===== src/rtl/iq_power_detector.sv =====
// iq_power_detector: multi-channel I/Q average-power detector.
// Two-stage pipeline: stage 1 registers p = I*I + Q*Q; stage 2 holds the
// per-channel accumulators/counters and emits one window average per channel
// along with hysteretic over-threshold flags.
// Optional feature macro: IQ_POWER_PEAK_HOLD_EN adds a per-window peak output.
//
// Output handshake: avg_valid is a one-cycle strobe with no back-pressure;
// avg_ch/avg_power (and peak_power) are valid in that cycle and hold after it.
module iq_power_detector #(
   parameter int DATA_WIDTH   = 16,
   parameter int NUM_CH       = 4,
   parameter int CH_W         = 4,
   parameter int MAX_WIN_BITS = 12,
   localparam int PWR_W       = 2 * DATA_WIDTH
) (
   input  logic                  clk,
   input  logic                  rst_n,
   input  logic                  enable,
   input  logic [3:0]            win_bits,
   input  logic [PWR_W-1:0]      thresh_hi,
   input  logic [PWR_W-1:0]      thresh_lo,
   input  logic                  s_valid,
   input  logic [CH_W-1:0]       s_ch,
   input  logic [DATA_WIDTH-1:0] s_i,
   input  logic [DATA_WIDTH-1:0] s_q,
   output logic                  avg_valid,
   output logic [CH_W-1:0]       avg_ch,
   output logic [PWR_W-1:0]      avg_power,
   output logic [NUM_CH-1:0]     over_flags,
`ifdef IQ_POWER_PEAK_HOLD_EN
   output logic [PWR_W-1:0]      peak_power,
`endif
   output logic                  ch_err
);

   localparam int              AW       = PWR_W + MAX_WIN_BITS;
   localparam logic [3:0]      MAX_W4   = 4'(MAX_WIN_BITS);
   localparam logic [CH_W:0]   NUM_CH_X = (CH_W + 1)'(NUM_CH);

   // Stage 1 registers
   logic                   v1_q, v1_d;
   logic [CH_W-1:0]        ch1_q, ch1_d;
   logic [PWR_W-1:0]       p1_q, p1_d;
   logic                   ch_err_q, ch_err_d;

   // Stage 2 state
   logic [3:0]             w_q, w_d;
   logic [AW-1:0]          acc_q [NUM_CH];
   logic [AW-1:0]          acc_d [NUM_CH];
   logic [MAX_WIN_BITS-1:0] cnt_q [NUM_CH];
   logic [MAX_WIN_BITS-1:0] cnt_d [NUM_CH];
   logic                   avg_valid_q, avg_valid_d;
   logic [CH_W-1:0]        avg_ch_q, avg_ch_d;
   logic [PWR_W-1:0]       avg_power_q, avg_power_d;
   logic [NUM_CH-1:0]      flags_q, flags_d;
`ifdef IQ_POWER_PEAK_HOLD_EN
   logic [PWR_W-1:0]       peak_q [NUM_CH];
   logic [PWR_W-1:0]       peak_d [NUM_CH];
   logic [PWR_W-1:0]       peak_power_q, peak_power_d;
   logic [PWR_W-1:0]       pk_c;
`endif

   // Combinational helpers
   logic signed [PWR_W-1:0] i_ext, q_ext, sq_i, sq_q;
   logic                    ch_ok;
   logic [3:0]              w_eff;
   logic                    w_change;
   logic [MAX_WIN_BITS-1:0] last_cnt;
   logic [AW-1:0]           sum_c;
   logic [AW-1:0]           avg_full;

   // Stage 1: square-and-sum, channel range check, sticky channel error
   always_comb begin
      i_ext    = {{DATA_WIDTH{s_i[DATA_WIDTH-1]}}, s_i};
      q_ext    = {{DATA_WIDTH{s_q[DATA_WIDTH-1]}}, s_q};
      sq_i     = i_ext * i_ext;
      sq_q     = q_ext * q_ext;
      // Each square is at most 2^(PWR_W-2), so the unsigned sum cannot wrap.
      p1_d     = $unsigned(sq_i) + $unsigned(sq_q);
      ch_ok    = ({1'b0, s_ch} < NUM_CH_X);
      v1_d     = enable & s_valid & ch_ok;
      ch1_d    = s_ch;
      ch_err_d = ch_err_q | (enable & s_valid & ~ch_ok);
   end

   // Stage 2: per-channel read-modify-write, window end, hysteresis flags
   always_comb begin
      w_eff       = (win_bits > MAX_W4) ? MAX_W4 : win_bits;
      w_change    = (w_eff != w_q);
      w_d         = w_eff;
      // Count value of the final sample in a 2^W window (all-ones in W bits).
      last_cnt    = ~({MAX_WIN_BITS{1'b1}} << w_q);
      sum_c       = '0;
      avg_full    = '0;
      avg_valid_d = 1'b0;
      avg_ch_d    = avg_ch_q;
      avg_power_d = avg_power_q;
      flags_d     = flags_q;
      acc_d       = acc_q;
      cnt_d       = cnt_q;
`ifdef IQ_POWER_PEAK_HOLD_EN
      peak_d       = peak_q;
      peak_power_d = peak_power_q;
      pk_c         = '0;
`endif
      if (!enable || w_change) begin
         // Window clear: drop all partial sums and any sample in this stage.
         for (int c = 0; c < NUM_CH; c++) begin
            acc_d[c] = '0;
            cnt_d[c] = '0;
`ifdef IQ_POWER_PEAK_HOLD_EN
            peak_d[c] = '0;
`endif
         end
      end else if (v1_q) begin
         for (int c = 0; c < NUM_CH; c++) begin
            if (ch1_q == CH_W'(c)) begin
               sum_c = acc_q[c] + {{MAX_WIN_BITS{1'b0}}, p1_q};
`ifdef IQ_POWER_PEAK_HOLD_EN
               pk_c = (p1_q > peak_q[c]) ? p1_q : peak_q[c];
`endif
               if (cnt_q[c] == last_cnt) begin
                  avg_full    = sum_c >> w_q;
                  avg_power_d = avg_full[PWR_W-1:0];
                  avg_ch_d    = ch1_q;
                  avg_valid_d = 1'b1;
                  acc_d[c]    = '0;
                  cnt_d[c]    = '0;
`ifdef IQ_POWER_PEAK_HOLD_EN
                  peak_power_d = pk_c;
                  peak_d[c]    = '0;
`endif
               end else begin
                  acc_d[c] = sum_c;
                  cnt_d[c] = cnt_q[c] + 1'b1;
`ifdef IQ_POWER_PEAK_HOLD_EN
                  peak_d[c] = pk_c;
`endif
               end
            end
         end
      end
      // Flags move together with the strobe; the set test has priority.
      if (avg_valid_d) begin
         for (int c = 0; c < NUM_CH; c++) begin
            if (avg_ch_d == CH_W'(c)) begin
               if (avg_power_d >= thresh_hi) begin
                  flags_d[c] = 1'b1;
               end else if (avg_power_d < thresh_lo) begin
                  flags_d[c] = 1'b0;
               end
            end
         end
      end
   end

   // State registers, all cleared by the asynchronous reset
   always_ff @(posedge clk or negedge rst_n) begin
      if (!rst_n) begin
         v1_q        <= 1'b0;
         ch1_q       <= '0;
         p1_q        <= '0;
         ch_err_q    <= 1'b0;
         w_q         <= '0;
         avg_valid_q <= 1'b0;
         avg_ch_q    <= '0;
         avg_power_q <= '0;
         flags_q     <= '0;
         for (int c = 0; c < NUM_CH; c++) begin
            acc_q[c] <= '0;
            cnt_q[c] <= '0;
`ifdef IQ_POWER_PEAK_HOLD_EN
            peak_q[c] <= '0;
`endif
         end
`ifdef IQ_POWER_PEAK_HOLD_EN
         peak_power_q <= '0;
`endif
      end else begin
         v1_q        <= v1_d;
         ch1_q       <= ch1_d;
         p1_q        <= p1_d;
         ch_err_q    <= ch_err_d;
         w_q         <= w_d;
         avg_valid_q <= avg_valid_d;
         avg_ch_q    <= avg_ch_d;
         avg_power_q <= avg_power_d;
         flags_q     <= flags_d;
         for (int c = 0; c < NUM_CH; c++) begin
            acc_q[c] <= acc_d[c];
            cnt_q[c] <= cnt_d[c];
`ifdef IQ_POWER_PEAK_HOLD_EN
            peak_q[c] <= peak_d[c];
`endif
         end
`ifdef IQ_POWER_PEAK_HOLD_EN
         peak_power_q <= peak_power_d;
`endif
      end
   end

   assign avg_valid  = avg_valid_q;
   assign avg_ch     = avg_ch_q;
   assign avg_power  = avg_power_q;
   assign over_flags = flags_q;
   assign ch_err     = ch_err_q;
`ifdef IQ_POWER_PEAK_HOLD_EN
   assign peak_power = peak_power_q;
`endif

endmodule


===== config.mk =====
export PLATFORM = asap7
export DESIGN_NAME = iq_power_detector
export DESIGN_NICKNAME = d
export VERILOG_FILES = /design/src/rtl/iq_power_detector.sv
export SDC_FILE = /design/constraint.sdc
export NUM_CORES = 2
export LEC_CHECK = 0
export ABC_AREA = 1
export BUFFER_PORTS_ARGS = -buffer_cell BUFx2_ASAP7_75t_R
export CORE_ASPECT_RATIO = 0.5
export CORE_MARGIN = 1.2
export CORE_UTILIZATION = 50
export CORNER = WC
export CTS_CLUSTER_DIAMETER = 10
export DETAILED_ROUTE_END_ITERATION = 12
export HOLD_SLACK_MARGIN = 10.0
export PLACE_DENSITY_LB_ADDON = 0.12
export REMOVE_ABC_BUFFERS = 1
export SETUP_SLACK_MARGIN = 20.0
export SYNTH_ARGS = -nofsm -noshare
export SYNTH_HDL_FRONTEND = slang
export SYNTH_SLANG_ARGS = --single-unit
export TNS_END_PERCENT = 5

===== constraint.sdc =====
# times in ps, capacitances in fF
create_clock -name clk -period 1910 [get_ports clk]
set_input_delay 191 -clock clk [delete_from_list [all_inputs] [get_ports clk]]
set_output_delay 191 -clock clk [all_outputs]
set_load 10 [all_outputs]

* Word level (Yosys, flattened, before mapping) *
Index checks and enable logic that the tools add are counted.

word-level totals
  flip-flop bits (word level) = 307
  latch bits = 0
  bits in writable memories = 0
  memory bits (read-only) = 0
  input bits = 108
  logic and storage cells = 128
  memories kept = 0

cells by class
  $add $sub $neg = 9
  multiply operators = 2
  div/mod/pow operators = 0
  magnitude comparators = 4
  equality and inequality tests = 11
  shift operators = 5
  muxes and demuxes = 53
  bitwise logic cells = 6
  reductions and logical operators = 18

operator list
  cell                                                                    count
  176-bit two-way mux                                                     2
  44-bit two-way mux                                                      8
  32-bit two-way mux                                                      10
  44-bit by 32-bit adder with 44-bit output                               4
  44-bit by 4-bit right shift with 32-bit output                          4
  12-bit two-way mux                                                      8
  48-bit two-way mux                                                      2
  16-bit by 16-bit multiplier with 32-bit output                          2
  12-bit by 1-bit adder with 12-bit output (second input constant)        4
  12-bit equality test                                                    4
  4-bit two-way mux                                                       11
  32-bit adder                                                            1
  32-bit greater-or-equal comparator                                      1
  32-bit < comparator                                                     1
  4-bit by 2-bit equality test with 1-bit output (second input constant)  4
  1-bit two-way mux                                                       12
  12-bit NOT                                                              1
  3-bit AND reduction                                                     4
  2-bit nonzero test                                                      6
  12-bit by 4-bit left shift with 12-bit output (first input constant)    1
  4-bit by 1-bit equality test with 1-bit output (second input constant)  2
  4-bit logical NOT                                                       2
  2-bit AND reduction                                                     4
  4-bit > comparator (second input constant)                              1
  other kinds (7)                                                         9

* Depth between registers and ports, before layout *
  depth in word-level cells = 16
  mapped depth = 37
  depth with buffers taken out = 35

* Least setup slack after synthesis *
No wires, ideal clock.

  kind = input port to flip-flop
  start = input s_i[5]
  end = register p1_q[31]
  library setup time = 34.3 ps
  data arrival time = 1,836.9 ps
  setup slack = 38.9 ps
  stages on the path = 37
  path through = BUFx2 BUFx2 BUFx2 NAND2x1 FAx1 XOR2x2 XOR2x2 FAx1 INVx1 FAx1 INVx1 FAx1 INVx1 FAx1 INVx1 FAx1 INVx1 FAx1 NOR2x1 INVx1 AND2x2 INVx1 OA211x2 AO21x1 OR2x2 AOI22x1 AO21x1 AO21x1 AO221x1 AOI211x1 AOI21x1 AND3x1 NOR2x1 OA21x2 NOR2x1 OAI22x1 XOR2x2

between the ends
  longest elaborated chain between the ends = 2

RTL lines
  item                                            line  text
  from (decl)                                     24    input logic [DATA_WIDTH-1:0] s_i,
  16-bit by 16-bit multiplier with 32-bit output  76    sq_i = i_ext * i_ext;
  32-bit adder                                    79    p1_d = $unsigned(sq_i) + $unsigned(sq_q);
  named net p1_d[31]                              43    logic [PWR_W-1:0] p1_q, p1_d;
  to (signal assigned)                            182   p1_q <= p1_d;
  to (decl)                                       43

The timed path passes the listed nets, and every way through them passes these cells.
A chain may end at the register's enable or synchronous reset.

* Worst setup path in the final report *
  start = input s_i[8]
  end = register p1_q[30]

The elaborated chain is that of the path after synthesis.

==> qor.yml <==
clock_latency_ps: 122
ant_nets: 0
tightest_slew_ps: 353
grt_max_degree: 75
violations: "max-slew violations"
drt-m2-wl_um: 11500
clockBufferDepth: 3
cts_buffers: 34
path_class: "input port to flip-flop"
area_growth_pct: 1.75
wl_m4_um: 4210
overflow: 0
ir_drop_uv: 6690
grt_pass1_wl_um: 41400
dp_hpwl_um: 24100
yosys.area.top_type: "AOI21x1"
regToRegStartpoint: "w_q[2]"
clk_pin_slew_worst_paths_ps: 22
maxSlewHeadroom: -0.102
postCtsHoldBufs: 0
cts_tree: "built"
combPwrFrac: 0.891
ys.flop_type: "DFFASRHQNx1"
wl_per_cell_um: 3.08
synth_area_um2: 994
swShare: 0.477
cts-resized-gates: 0
track_usage: 0.153
avgSynthCellArea_um2: 0.111
drive_above_1_share: 0.191
route.m3.wl_um: 12800
power_leakage_nw: 10500
async_reset_ff_frac: 1.00
critPathCaptureType: "flip-flop"
via_count: 77100
seqPwrFrac: 0.049
drt_iter0_markers: 1688
start_util: 0.504
crit_top_cell: "INVx1"
grt_pass1_vias: 64600
intPower_mw: 2.14
synthCells: 8988
io_pins: 150
crit_start: "s_i[8]"
via_per_inst: 8.20
finalSetupTns_ps: 0
maxCapViolations: 0
drc: 0
dpl_cell_area_um2: 991
core_area_mm2: 0.00197
fill_cells: 11400
r2r-end: "over_flags[0]"
yosysWarningCount: 1
critPathLaunchType: "input port"
fin_area_mm2: 0.00101
hold_violations: 0
slowest_delay_ps: 121
pwr-share-clk: 0.060
die-height_um: 33.9
die_width_um: 65.4
port_buffers: 149
cts-root-buf: "BUFx16f"
cts_sinks: 307
h-tree-depth: 2
p_sw_mw: 1.96
reg2reg_setup_slack_ps: 397
postCtsSetupBuffers: 0
rsz0062_at_grt: "no"
fmax_mhz: 583
nNetsFinal: 9514
cp.required_ps: 1995
drtPass1Iterations: 7
worst-path-max-fanout: 21
synth_top_area_frac: 0.121
slew_viol_final: 25
wl_um: 29000
cp_slowest_cell: "FAx1"
die_area_mm2: 0.00222
finalWeightedCongestion: 0.663
endpoint: "p1_q[30]"
yosys-top-cells-area: "AOI21x1 (12%), DFFASRHQNx1 (12%), OAI21x1 (11%)"
postLayoutCoreUtil: 0.513
crit_arrival_ps: 1800
fin_crit_ps: 1715
num_rows: 116
reg2reg_depth: 28
ys_seq_elements: 307
diodes: 0
status: "complete, but fails checks"
ys_types: 52
finalCritPeriodShare: 0.898
finalClockSkew_ps: 13.2
hp-class: "input port to flip-flop"
ys_seq_area_frac: 0.117
cellPowerDensity_mw_per_mm2: 4060
finalSetupViolations: 0
-- placed cells by master, fill, tap and decap left out, types with 32 or more instances in the layout --
| master | n |
|---|---|
| OAI21x1 | 973 |
| XNOR2x2 | 155 |
| AND2x2 | 399 |
| NAND2x1 | 849 |
| BUFx24 | 32 |
| OR3x1 | 41 |
| INVx1 | 1635 |
| AO32x1 | 208 |
| AO21x1 | 269 |
| NOR2x1 | 804 |
| XOR2x2 | 550 |
| TIEHIx1 | 307 |
| FAx1 | 380 |
| AOI21x1 | 1030 |
| AND3x1 | 159 |
| DFFASRHQNx1 | 307 |
| NOR3x1 | 67 |
| OA21x2 | 100 |
| NAND3x1 | 206 |
| BUFx2 | 235 |
| MAJx2 | 67 |
-- cell usage after synthesis (17+ instances only) --
library cell and instances:
DFFASRHQNx1 307, AOI22x1 17, NAND2x2 24, XOR2x2 550
AO21x1 269, BUFx3 53, NAND2x1 849, AND2x2 399
OAI21x1 973, OR2x2 21, NAND3x1 206, BUFx2 443
MAJx2 67, AO32x1 208, BUFx5 24, INVx2 19
NOR2x2 20, BUFx4 17, OA21x2 100, BUFx6f 33
AOI21x1 1030, INVx1 1641, FAx1 380, OR3x1 41
NOR2x1 804, AND3x1 159, NOR3x1 67, XNOR2x2 155
-- layout make-up --
cell class	instances	area, µm²	share of cell area
Multi-Input combinational cell	6430	755	0.747
Sequential cell	307	116	0.115
Inverter	1662	73.3	0.0725
Timing Repair Buffer	284	22.4	0.0221
Clock buffer	38	15.8	0.0156
Tie cell	307	13.4	0.0133
Tap cell	350	10.2	0.0101
Clock inverter	22	4.56	0.00451
-- through the flow --
step	std cells	total power [mW]	setup slack [ps]	hold slack, ps
floorplan	8706	3.61	-3313	88.8
global route	9400	4.30	114	60.2
CTS	9400	4.13	191	57.5
detailed placement	9340	3.89	58.7	93.1
global placement	9340	3.86	66.5	93.4
finish	9400	4.10	195	71.3
-- power groups by stage --
stage          sequential, mW  combinational (mW)  clock, mW
6_report                0.202                3.66      0.246
5_1_grt                 0.202                3.84      0.253
4_1_cts                 0.202                3.68      0.247
3_5_place_dp            0.204                3.68          0
3_3_place_gp            0.204                3.66          0
2_1_floorplan           0.241                3.37          0
-- sequential cells by signal, indices dropped and copies added, names as in the netlist, 4 cells and up --
name / flops
cnt_q: 48
w_q: 4
ch1_q: 4
p1_q: 32
acc_q: 176
avg_ch: 4
avg_power: 32
over_flags: 4
-- per-layer routing --
metal,GRT usage,share of wire
M7,0,0
M6,0.000577,0.00066
M5,0.0164,0.016
M4,0.0588,0.15
M3,0.281,0.44
M2,0.395,0.39
-- worst min-delay path by stage --
stage,to,cells past startpoint,start
after CTS,ch1_q[1],1,s_ch[1]
after detailed placement,avg_ch[2],1,avg_ch[2]
after global routing,ch1_q[1],1,s_ch[1]
after floorplan,avg_ch[2],1,avg_ch[2]
after global placement,acc_q[132],1,acc_q[132]
final,ch1_q[0],1,s_ch[0]
-- kinds of logic after synthesis --
logic type	Yosys count	share of synthesized area
and+or+nand+nor	2621	0.254
other	1	0.0000440
adders and majority gates	447	0.0869
DFF	307	0.117
AOI/OAI and AO/OA	2656	0.305
buffers and inverters	2250	0.123
xor gates and xnor gates	706	0.114
-- critical path: cells and delay by family --
| family | cells | cell delay [ps] |
|---|---|---|
| buf+inv | 10 | 361 |
| simple gates | 9 | 297 |
| xor+xnor | 2 | 108 |
| compound gates | 7 | 275 |
| fa+ha+maj | 7 | 559 |
No activity file was read; power rests on OpenSTA's default activity.
